## src/rtl/nand_xor_pipe.sv

```systemverilog
// Pipelined XOR / XNOR / running-XOR accumulate / parity-reduce element built on the
// four-NAND XOR cell, with valid/ready handshakes on both sides.
module nand_xor_pipe #(
    parameter int unsigned WIDTH  = 8,
    parameter int unsigned STAGES = 2
) (
    input  logic             clk,
    input  logic             rst_n,
    input  logic             in_valid,
    output logic             in_ready,
    input  logic [WIDTH-1:0] in_a,
    input  logic [WIDTH-1:0] in_b,
    input  logic [1:0]       in_mode,
    input  logic             in_last,
    input  logic             acc_clear,
    output logic             out_valid,
    input  logic             out_ready,
    output logic [WIDTH-1:0] out_data,
    output logic             out_parity
);

    typedef enum logic [1:0] {
        MODE_XOR  = 2'd0,
        MODE_XNOR = 2'd1,
        MODE_ACC  = 2'd2,
        MODE_PAR  = 2'd3
    } mode_e;

    logic [WIDTH-1:0] nand_ab;
    logic [WIDTH-1:0] x;
    logic             accept;
    mode_e            mode;
    logic [WIDTH-1:0] acc_q;
    logic [WIDTH-1:0] acc_base;
    logic [WIDTH-1:0] acc_d;
    logic [WIDTH-1:0] res;

    logic [STAGES-1:0]            vld_q;
    logic [STAGES-1:0]            go;
    logic [STAGES-1:0][WIDTH-1:0] data_q;
    logic [STAGES-1:0]            par_q;

    // Four-NAND XOR cell, replicated per bit
    assign nand_ab = ~(in_a & in_b);
    assign x       = ~(~(in_a & nand_ab) & ~(in_b & nand_ab));

    assign accept = in_valid & in_ready;
    assign mode   = mode_e'(in_mode);

    // Result and accumulator next-state; a clear coincident with an ACC beat is seen by that beat
    always_comb begin
        acc_base = acc_clear ? '0 : acc_q;
        acc_d    = acc_base;
        res      = x;
        case (mode)
            MODE_XOR:  res = x;
            MODE_XNOR: res = ~x;
            MODE_ACC: begin
                res = acc_base ^ x;
                if (accept) begin
                    acc_d = in_last ? '0 : res;
                end
            end
            default:   res = WIDTH'(^x);
        endcase
    end

    always_ff @(posedge clk or negedge rst_n) begin
        if (!rst_n) begin
            acc_q <= '0;
        end else begin
            acc_q <= acc_d;
        end
    end

    // A stage may load when it, or any stage downstream of it, has a free slot, or the output drains
    for (genvar s = 0; s < STAGES; s++) begin : g_go
        assign go[s] = out_ready | ~(&vld_q[STAGES-1:s]);
    end

    assign in_ready = go[0];

    always_ff @(posedge clk or negedge rst_n) begin
        if (!rst_n) begin
            vld_q  <= '0;
            data_q <= '0;
            par_q  <= '0;
        end else begin
            if (go[0]) begin
                vld_q[0] <= in_valid;
                if (in_valid) begin
                    data_q[0] <= res;
                    par_q[0]  <= ^res;
                end
            end
            for (int s = 1; s < int'(STAGES); s++) begin
                if (go[s]) begin
                    vld_q[s] <= vld_q[s-1];
                    if (vld_q[s-1]) begin
                        data_q[s] <= data_q[s-1];
                        par_q[s]  <= par_q[s-1];
                    end
                end
            end
        end
    end

    assign out_valid  = vld_q[STAGES-1];
    assign out_data   = data_q[STAGES-1];
    assign out_parity = par_q[STAGES-1];

endmodule

```

## config.mk

```make
export PLATFORM = ihp-sg13g2
export DESIGN_NAME = nand_xor_pipe
export DESIGN_NICKNAME = d
export VERILOG_FILES = /design/src/rtl/nand_xor_pipe.sv
export SDC_FILE = /design/constraint.sdc
export NUM_CORES = 1
export LEC_CHECK = 0
export BUFFER_PORTS_ARGS = -buffer_cell sg13g2_buf_1
export CORE_MARGIN = 24
export CORE_UTILIZATION = 25
export DETAILED_ROUTE_END_ITERATION = 10
export GPL_TIMING_DRIVEN = 0
export PLACE_DENSITY_LB_ADDON = 0.2
export SLEW_MARGIN = 20
export SYNTH_ARGS = -nofsm -noshare
export SYNTH_HDL_FRONTEND = slang
export SYNTH_SLANG_ARGS = --single-unit
export TNS_END_PERCENT = 5
```

## constraint.sdc

```tcl
create_clock -name clk -period 1.8 [get_ports clk]
set_input_delay 0.27 -clock clk [delete_from_list [all_inputs] [get_ports clk]]
set_output_delay 0.27 -clock clk [all_outputs]
set_load 0.1 [all_outputs]
```

==> impl_metrics.csv, run 1 <==
group,metric,value,unit
clock_tree,clk_pin_slew,0.05,ns
die,core,11000,um2
final_layout,stdcell_count,225,
worst_setup_path,max_stage_delay,0.23,ns
clock_tree,htree_levels,2,
route,vias_per_cell,5.44,
final_layout,fin_nets,248,
final_layout,areaGrowthSynthToFinish,14.9,%
power_and_ir_drop,max-vdd-ir-drop,3960,uV
clock_tree,cts-hold-fix-buffers,0,
worst_setup_path,crit_required,1.87,ns
worst_setup_path,reg2reg_from,"vld_q[1]$_DFFE_PN0P_",
synthesis,ys_ff_latch,28,
route,drtIter0Drc,41,
placed_design,portBuffers,32,
worst_setup_path,cp_max_fo,8,
clock_tree,cts-resized-gates,0,
power_and_ir_drop,switchingPower,0.557,mW
power_and_ir_drop,seq_power_share,55.6,%
sta,fanout_violations,0,
clock_tree,cts_max_path_buffers,2,
grt,grt_overflow,0,
worst_setup_path,crit_chain,"buf_1 > inv_4 > buf_1 > nor2_1 > a221oi_1 > xnor2_1 > xnor2_1 > xnor2_1 > xnor2_1 > o21ai_1",
grt,antenna_found_initial,0,
clock_tree,cts-buffers-inserted,5,
placed_design,preCtsSetupSlack,0.0383,ns
power_and_ir_drop,p_clk_share,14.1,%
die,die_w,156,um
route,route.detailed.drc,0,
sta,setup_viol,0,
synthesis,synth_top_area_cell,"dfrbpq_1",
placed_design,placed_area,3270,um2
route,drt-total-wl,5560,um
min_path,min_path_type,"in -> reg",
clock_tree,post-cts-setup-buffers,0,
sta,min_period_over_period,85.7,%
clock_tree,insertion_delay,0.20,ns
final_layout,drive_above_1_share,5.78,%
run,maxCapViolCount,0,
route,wl_metal3,2490,um
final_layout,final_util,30.5,%
sta,drv_slew,0,
placed_design,dp_cells,217,
synthesis,avgSynthCellArea,16.7,um2
status,status,"finished clean",
die,tap_cells,0,
power_and_ir_drop,leakagePower,490,nW
clock_tree,cts_tree,"built",
sta,grt_setup_unrepaired,"false",
final_layout,design_area,3360,um2
worst_setup_path,crit_path_end_kind,"register",
worst_setup_path,crit_slowest_cell,"nor2_1",
route,wl_metal2,3070,um
final_layout,final_cell_mix,"buf_1 (56), xnor2_1 (29), dfrbpq_1 (27)",
placed_design,dpl.hpwl,4420,um
synthesis,synth_top_area_share,46.9,%
worst_setup_path,r2r_end,"acc_q[4]$_DFF_PN0_",
power_and_ir_drop,p_total,1.85,mW
sta,slew_headroom,83.2,%
sta,tns,0,ns
placed_design,place.gp.congestion,0.502,
synthesis,yosysWarnings,1,
worst_setup_path,crit_top_cell,"xnor2_1",
power_and_ir_drop,p_comb_share,30.3,%
synthesis,syn_nets,199,
route,first_pass_iters,4,
worst_setup_path,cp.arrival,1.61,ns
sta,holdWs,0.244,ns
worst_setup_path,worstRegToRegCells,9,
synthesis,yosysUniqueCellTypes,21,
route,num_vias,1223,
sta,worst_slack,0.257,ns
die,ioPinCount,35,
clock_tree,cts.sinks,28,
worst_setup_path,crit_type,"in -> reg",
sta,worstMarginPinSlew,0.421,ns
power_and_ir_drop,intPower,1.29,mW
worst_setup_path,worst_setup_path_start_kind,"input pin",
worst_setup_path,reg2reg_slack,0.43,ns
die,initial_utilization,26.6,%
route,wl_per_cell,24.7,um
grt,first_global_vias,1308,
grt,grt_pass1_wl,8430,um
synthesis,synth_area_leaders,"dfrbpq_1 (47%), xnor2_1 (14%), mux2_1 (6.2%)",
synthesis,syn_inst,175,
die,rows,27,
clock_tree,root_buffer,"buf_4",
grt,grt_use_total,3.18,%
power_and_ir_drop,switching_share,30.1,%
min_path,hold_depth,2,
synthesis,syn_area,2930,um2
route,final_antenna_net_count,0,
final_layout,antenna_cells,0,
worst_setup_path,endpoint,"par_q[0]$_DFFE_PN0P_",
power_and_ir_drop,pwr_density_cell,551,nW/um2
worst_setup_path,startpoint,"in_mode[1]",
sta,hold_viol,0,
die,die_h,156,um
sta,period_needed,1.54,ns
die,dieArea,24400,um2
grt,grt_max_degree,9,
synthesis,yosysSeqAreaShare,46.9,%
final_layout,final_common_cell,"buf_1",
sta,fmax,648,MHz
route,wl_metal4,0,um
sta,clock_skew,0.00835,ns
-- critical path, delay by kind of cell --
kind	cells	cell delay, ns
and+or+nand+nor	1	0.23
buffers and inverters	3	0.35
AOI/OAI and AO/OA	2	0.28
xor gates and xnor gates	4	0.49
-- final cells by class --
| type | instances | area, um2 |
|---|---|---|
| fill | 752 | 7660 |
| multi-input combinational | 131 | 1450 |
| sequential | 28 | 1370 |
| timing repair buffer | 42 | 305 |
| buffer | 14 | 122 |
| clock buffer | 8 | 94.3 |
| inverter | 2 | 16.3 |
-- routing by layer --
metal   vias up  GRT usage (%)  share of wire, %
Metal1      713              -                 -
Metal3        0           5.22                45
Metal5        -              0                 0
Metal4        0              0                 0
Metal2      510           7.78                55
-- state kept, by name (all words and copies together), names as in the netlist --
name	cells
acc_q	8
data_q	8
out_data	8
par_q	2
vld_q	2
-- kinds of logic (layout without fill, tap and decap cells) --
logic type                Yosys count  after routing  synth area share (%)
DFF                                28             28                  46.9
and+or+nand+nor                    54             54                  15.3
xor gates and xnor gates           30             30                  14.9
muxes                              10             10                  6.20
AOI/OAI and AO/OA                  37             37                  12.6
buffers and inverters              16             66                  4.15
-- cells in the mapped netlist (all sizes together) --
cell / number
xnor2: 29
dfrbpq: 28
o21ai: 20
nand2: 19
buf: 14
mux2: 10
nor2b: 9
a21oi: 8
nor3: 7
nor2: 6
and2: 5
a221oi: 4
a22oi: 4
nand2b: 4
nand3: 3
inv: 2
a21o: 1
nand3b: 1
xor2: 1
-- worst min path at each step --
| stage | startpoint | end | slack (ns) |
|---|---|---|---|
| 2_1_floorplan | par_q[0]$_DFFE_PN0P_ | par_q[0]$_DFFE_PN0P_ | 0.26 |
| 3_3_place_gp | par_q[0]$_DFFE_PN0P_ | par_q[0]$_DFFE_PN0P_ | 0.27 |
| 3_5_place_dp | data_q[5]$_DFFE_PN0P_ | data_q[5]$_DFFE_PN0P_ | 0.28 |
| 4_1_cts | in_valid | vld_q[0]$_DFFE_PN0P_ | 0.24 |
| 5_1_grt | in_valid | vld_q[0]$_DFFE_PN0P_ | 0.23 |
| 6_report | in_valid | vld_q[0]$_DFFE_PN0P_ | 0.24 |
-- power by group through the flow --
stage	clock [mW]	sequential [mW]	combinational, mW
after CTS	0.275	1.03	0.570
after global placement	0	1.04	0.561
after floorplan	0	1.08	0.429
after detailed placement	0	1.05	0.569
after global routing	0.296	1.04	0.602
final	0.261	1.03	0.561
(Power assumes the default switching activity.)
==> run 2, diff against run 1 <==
clock period = 1.47 ns   (was 1.8 ns; I/O delays follow)
==> impl_metrics.csv, run 2 (same netlist as run 1, synthesis figures left out) <==
group,metric,value,unit
die,dieArea,24400,um2
worst_setup_path,max_stage_delay,0.26,ns
worst_setup_path,crit_top_cell,"xnor2_1",
clock_tree,cts.sinks,28,
final_layout,areaGrowthSynthToFinish,15.7,%
route,vias_per_cell,5.44,
die,die_h,156,um
clock_tree,root_buffer,"buf_4",
sta,clock_skew,0.00814,ns
die,initial_utilization,26.6,%
clock_tree,clk_pin_slew,0.05,ns
grt,grt_max_degree,9,
final_layout,design_area,3390,um2
worst_setup_path,crit_chain,"buf_1 > inv_4 > buf_2 > nor2_2 > a221oi_1 > xnor2_1 > xnor2_1 > xnor2_1 > xnor2_1 > o21ai_1",
placed_design,placed_area,3270,um2
clock_tree,cts_tree,"built",
worst_setup_path,crit_required,1.54,ns
clock_tree,insertion_delay,0.20,ns
final_layout,antenna_cells,0,
placed_design,portBuffers,32,
grt,grt_overflow,0,
clock_tree,cts_max_path_buffers,2,
die,tap_cells,0,
worst_setup_path,worst-path-buf-inv,3,
power_and_ir_drop,leakagePower,489,nW
route,final_antenna_net_count,0,
run,maxCapViolCount,0,
grt,first_global_vias,1306,
worst_setup_path,cp.arrival,1.44,ns
final_layout,stdcell_count,227,
final_layout,final_util,30.7,%
sta,period_needed,1.38,ns
worst_setup_path,worst_setup_path_start_kind,"input pin",
route,wl_metal4,0,um
die,die_w,156,um
die,core,11000,um2
sta,grt_setup_unrepaired,"false",
sta,min_period_over_period,93.6,%
route,route.detailed.drc,0,
grt,grt_use_total,3.18,%
grt,grt_pass1_wl,8420,um
sta,setup_viol,0,
worst_setup_path,crit_path_end_kind,"register",
power_and_ir_drop,pwr_density_cell,671,nW/um2
sta,worstMarginPinSlew,0.421,ns
status,status,"finished clean",
sta,fanout_violations,0,
route,wl_metal3,2480,um
worst_setup_path,crit_family,"XOR/XNOR gates",
final_layout,fin_nets,250,
die,ioPinCount,35,
worst_setup_path,crit_type,"in -> reg",
die,rows,27,
sta,slew_headroom,83.2,%
worst_setup_path,cp_max_fo,8,
grt,antenna_found_initial,0,
clock_tree,cts-buffers-inserted,5,
final_layout,drive_above_1_share,7.93,%
route,drt-total-wl,5570,um
placed_design,dpl.hpwl,4420,um
min_path,min_path_type,"in -> reg",
final_layout,final_common_cell,"buf_1",
route,wl_per_cell,24.5,um
worst_setup_path,crit_slowest_cell,"a221oi_1",
clock_tree,htree_levels,2,
sta,holdWs,0.194,ns
sta,drv_slew,0,
route,num_vias,1234,
sta,fmax,727,MHz
sta,hold_viol,0,
final_layout,nFillCells,749,
placed_design,place.gp.congestion,0.502,
route,wl_metal2,3090,um
clock_tree,cts-hold-fix-buffers,0,
placed_design,dp_cells,217,
power_and_ir_drop,max-vdd-ir-drop,4970,uV
final_layout,final_cell_mix,"buf_1 (54), xnor2_1 (29), dfrbpq_1 (27)",
route,drtIter0Drc,39,
route,first_pass_iters,4,
run 2: area by class of cell:
cell class	instances	area [um2]	share of cell area [%]
Timing Repair Buffer	44	327	9.64
Multi-Input combinational cell	131	1460	43.0
Sequential cell	28	1370	40.5
Buffer	14	122	3.59
Inverter	2	16.3	0.482
Clock buffer	8	94.3	2.79
run 2: where the power goes:
part / switching, mW / internal (mW)
registers: 0.0396 / 1.22
logic: 0.474 / 0.219
clock network: 0.172 / 0.149
run 2: final timing paths:
path	from	end	slack, ns	cells past startpoint
hold reg to reg	data_q[5]$_DFFE_PN0P_	data_q[5]$_DFFE_PN0P_	0.29	2
hold / removal	in_valid	vld_q[0]$_DFFE_PN0P_	0.19	2
setup / recovery	in_mode[1]	par_q[0]$_DFFE_PN0P_	0.09	10
min in group asynchronous	rst_n	acc_q[1]$_DFF_PN0_	0.43	2
max in group asynchronous	rst_n	data_q[5]$_DFFE_PN0P_	0.68	3
setup reg to reg	acc_q[7]$_DFF_PN0_	par_q[0]$_DFFE_PN0P_	0.17	8
run 2: metal layers:
layer / share of wire, % / up-vias / track usage, %
Metal1: - / 716 / -
Metal4: 0 / 0 / 0
Metal2: 55 / 518 / 7.75
Metal3: 45 / 0 / 5.23
Metal5: 0 / - / 0
run 2: repair_timing:
| item | in CTS | in global routing |
|---|---|---|
| gates resized for setup | 1 | 4 |
| setup buffers | 0 | 2 |
| setup endpoints to repair | 1 | 3 |
| pin swaps | 0 | 3 |
run 2: through the flow:
stage	worst slack [ns]	TNS [ns]	total power, mW
2_1_floorplan	-0.392	-5.25	1.84
3_3_place_gp	-0.139	-0.139	1.97
3_5_place_dp	-0.242	-0.692	1.98
4_1_cts	0.0183	0	2.30
5_1_grt	0.00411	0	2.38
6_report	0.0946	0	2.27
==> run 3, diff against run 2 <==
SETUP_SLACK_MARGIN = 0.3   (was not set)
==> impl_metrics.csv, run 3 (same netlist as run 1, synthesis figures left out) <==
group,metric,value,unit
placed_design,dpl.hpwl,4420,um
grt,grt_max_degree,9,
min_path,min_path_type,"in -> reg",
power_and_ir_drop,intPower,1.61,mW
route,final_antenna_net_count,0,
run,maxCapViolCount,0,
sta,worstMarginPinSlew,0.421,ns
route,wl_per_cell,23.5,um
worst_setup_path,reg2reg_from,"acc_q[7]$_DFF_PN0_",
sta,fanout_violations,0,
power_and_ir_drop,seq_power_share,54.7,%
clock_tree,cts-buffers-inserted,5,
power_and_ir_drop,max-vdd-ir-drop,6090,uV
die,rows,27,
sta,fmax,739,MHz
die,ioPinCount,35,
sta,setup_viol,0,
clock_tree,cts_max_path_buffers,2,
final_layout,final_cell_mix,"buf_1 (66), xnor2_1 (29), dfrbpq_1 (27)",
worst_setup_path,crit_path_end_kind,"register",
final_layout,fin_nets,268,
power_and_ir_drop,switching_share,30.2,%
worst_setup_path,worstRegToRegCells,9,
placed_design,place.gp.congestion,0.502,
die,dieArea,24400,um2
route,drtIter0Drc,44,
route,drt-total-wl,5750,um
power_and_ir_drop,switchingPower,0.696,mW
route,wl_metal3,2540,um
clock_tree,insertion_delay,0.20,ns
power_and_ir_drop,p_comb_share,31.3,%
status,status,"finished clean",
route,first_pass_iters,4,
sta,grt_setup_unrepaired,"true",
die,core,11000,um2
sta,drv_slew,0,
power_and_ir_drop,pwr_density_cell,652,nW/um2
power_and_ir_drop,leakagePower,480,nW
die,initial_utilization,26.6,%
route,wl_metal4,123,um
worst_setup_path,cp.arrival,1.42,ns
worst_setup_path,crit_type,"in -> reg",
route,wl_metal2,3090,um
sta,holdWs,0.194,ns
final_layout,drive_above_1_share,10.2,%
grt,grt_pass1_wl,8700,um
grt,grt_overflow,0,
clock_tree,cts.sinks,28,
sta,hold_viol,0,
worst_setup_path,worst_setup_path_start_kind,"input pin",
worst_setup_path,r2r_end,"par_q[0]$_DFFE_PN0P_",
worst_setup_path,reg2reg_slack,0.14,ns
clock_tree,cts_tree,"built",
power_and_ir_drop,p_clk_share,14.0,%
worst_setup_path,startpoint,"in_mode[1]",
sta,slew_headroom,83.2,%
grt,grt_use_total,3.28,%
worst_setup_path,cp_max_fo,8,
final_layout,antenna_cells,0,
grt,antenna_found_initial,0,
sta,period_needed,1.35,ns
clock_tree,htree_levels,2,
die,die_w,156,um
grt,first_global_vias,1354,
die,die_h,156,um
clock_tree,clk_pin_slew,0.05,ns
sta,tns,0,ns
final_layout,areaGrowthSynthToFinish,20.7,%
die,tap_cells,0,
route,num_vias,1322,
route,route.detailed.drc,0,
clock_tree,root_buffer,"buf_4",
worst_setup_path,endpoint,"par_q[0]$_DFFE_PN0P_",
placed_design,portBuffers,32,
route,vias_per_cell,5.40,
sta,clock_skew,0.00824,ns
final_layout,final_common_cell,"buf_1",
sta,min_period_over_period,92.1,%
worst_setup_path,crit_required,1.54,ns
## run 3: changes by cell type in the layout (fill, tap and decap cells not counted), sizes merged
cell | previous run | this run
buf | 66 | 84
## run 3: layout make-up
class / instances / area [um2]
multi-input combinational: 131 / 1460
clock buffer: 8 / 94.3
buffer: 14 / 122
fill: 753 / 7490
timing repair buffer: 62 / 468
sequential: 28 / 1370
inverter: 2 / 16.3
## run 3: worst max-delay path, stage by stage
cell      delay (ns)
buf_2           0.10
inv_4           0.03
buf_2           0.13
nor2_2          0.10
a221oi_1        0.21
buf_1           0.12
xnor2_1         0.09
xnor2_1         0.13
xnor2_1         0.12
xnor2_1         0.09
o21ai_1         0.08
## run 3: how the worst min path moves through the flow
stage	startpoint	endpoint	slack (ns)	cells past startpoint
floorplan	par_q[0]$_DFFE_PN0P_	par_q[0]$_DFFE_PN0P_	0.26	2
global placement	par_q[0]$_DFFE_PN0P_	par_q[0]$_DFFE_PN0P_	0.27	2
detailed placement	data_q[5]$_DFFE_PN0P_	data_q[5]$_DFFE_PN0P_	0.28	2
CTS	in_valid	vld_q[0]$_DFFE_PN0P_	0.19	2
global route	in_valid	vld_q[0]$_DFFE_PN0P_	0.18	2
finish	in_valid	vld_q[0]$_DFFE_PN0P_	0.19	2
## run 3: metrics by stage
stage | power [mW] | util [%] | cells | worst slack, ns | area, um2
after floorplan | 1.84 | - | 175 | -0.392 | 2960
after global placement | 1.97 | 29.0 | 207 | -0.139 | 3200
after detailed placement | 1.98 | 29.6 | 217 | -0.242 | 3270
after CTS | 2.32 | 31.7 | 240 | 0.160 | 3490
after global routing | 2.41 | 32.0 | 245 | 0.0353 | 3530
final | 2.30 | 32.0 | 245 | 0.116 | 3530
## run 3: timing repair
item / CTS / global route
resized for setup: 7 / 3
setup endpoints to repair: 11 / 16
hold buffers: 0 / 0
pin swaps: 8 / 2
setup buffers: 15 / 5
## run 3: per-layer routing
layer   share of wire (%)  GRT usage (%)  vias to the layer above
Metal5                  0              0                        -
Metal3                 44           5.27                       12
Metal1                  -              -                      750
Metal2                 54           8.16                      560
Metal4                2.1              0                        0
## run 3: power by group through the flow
stage	Combinational (mW)	Clock (mW)	Sequential, mW
floorplan	0.526	0	1.32
global placement	0.687	0	1.28
detailed placement	0.697	0	1.28
CTS	0.721	0.336	1.26
global route	0.772	0.363	1.28
finish	0.721	0.322	1.26
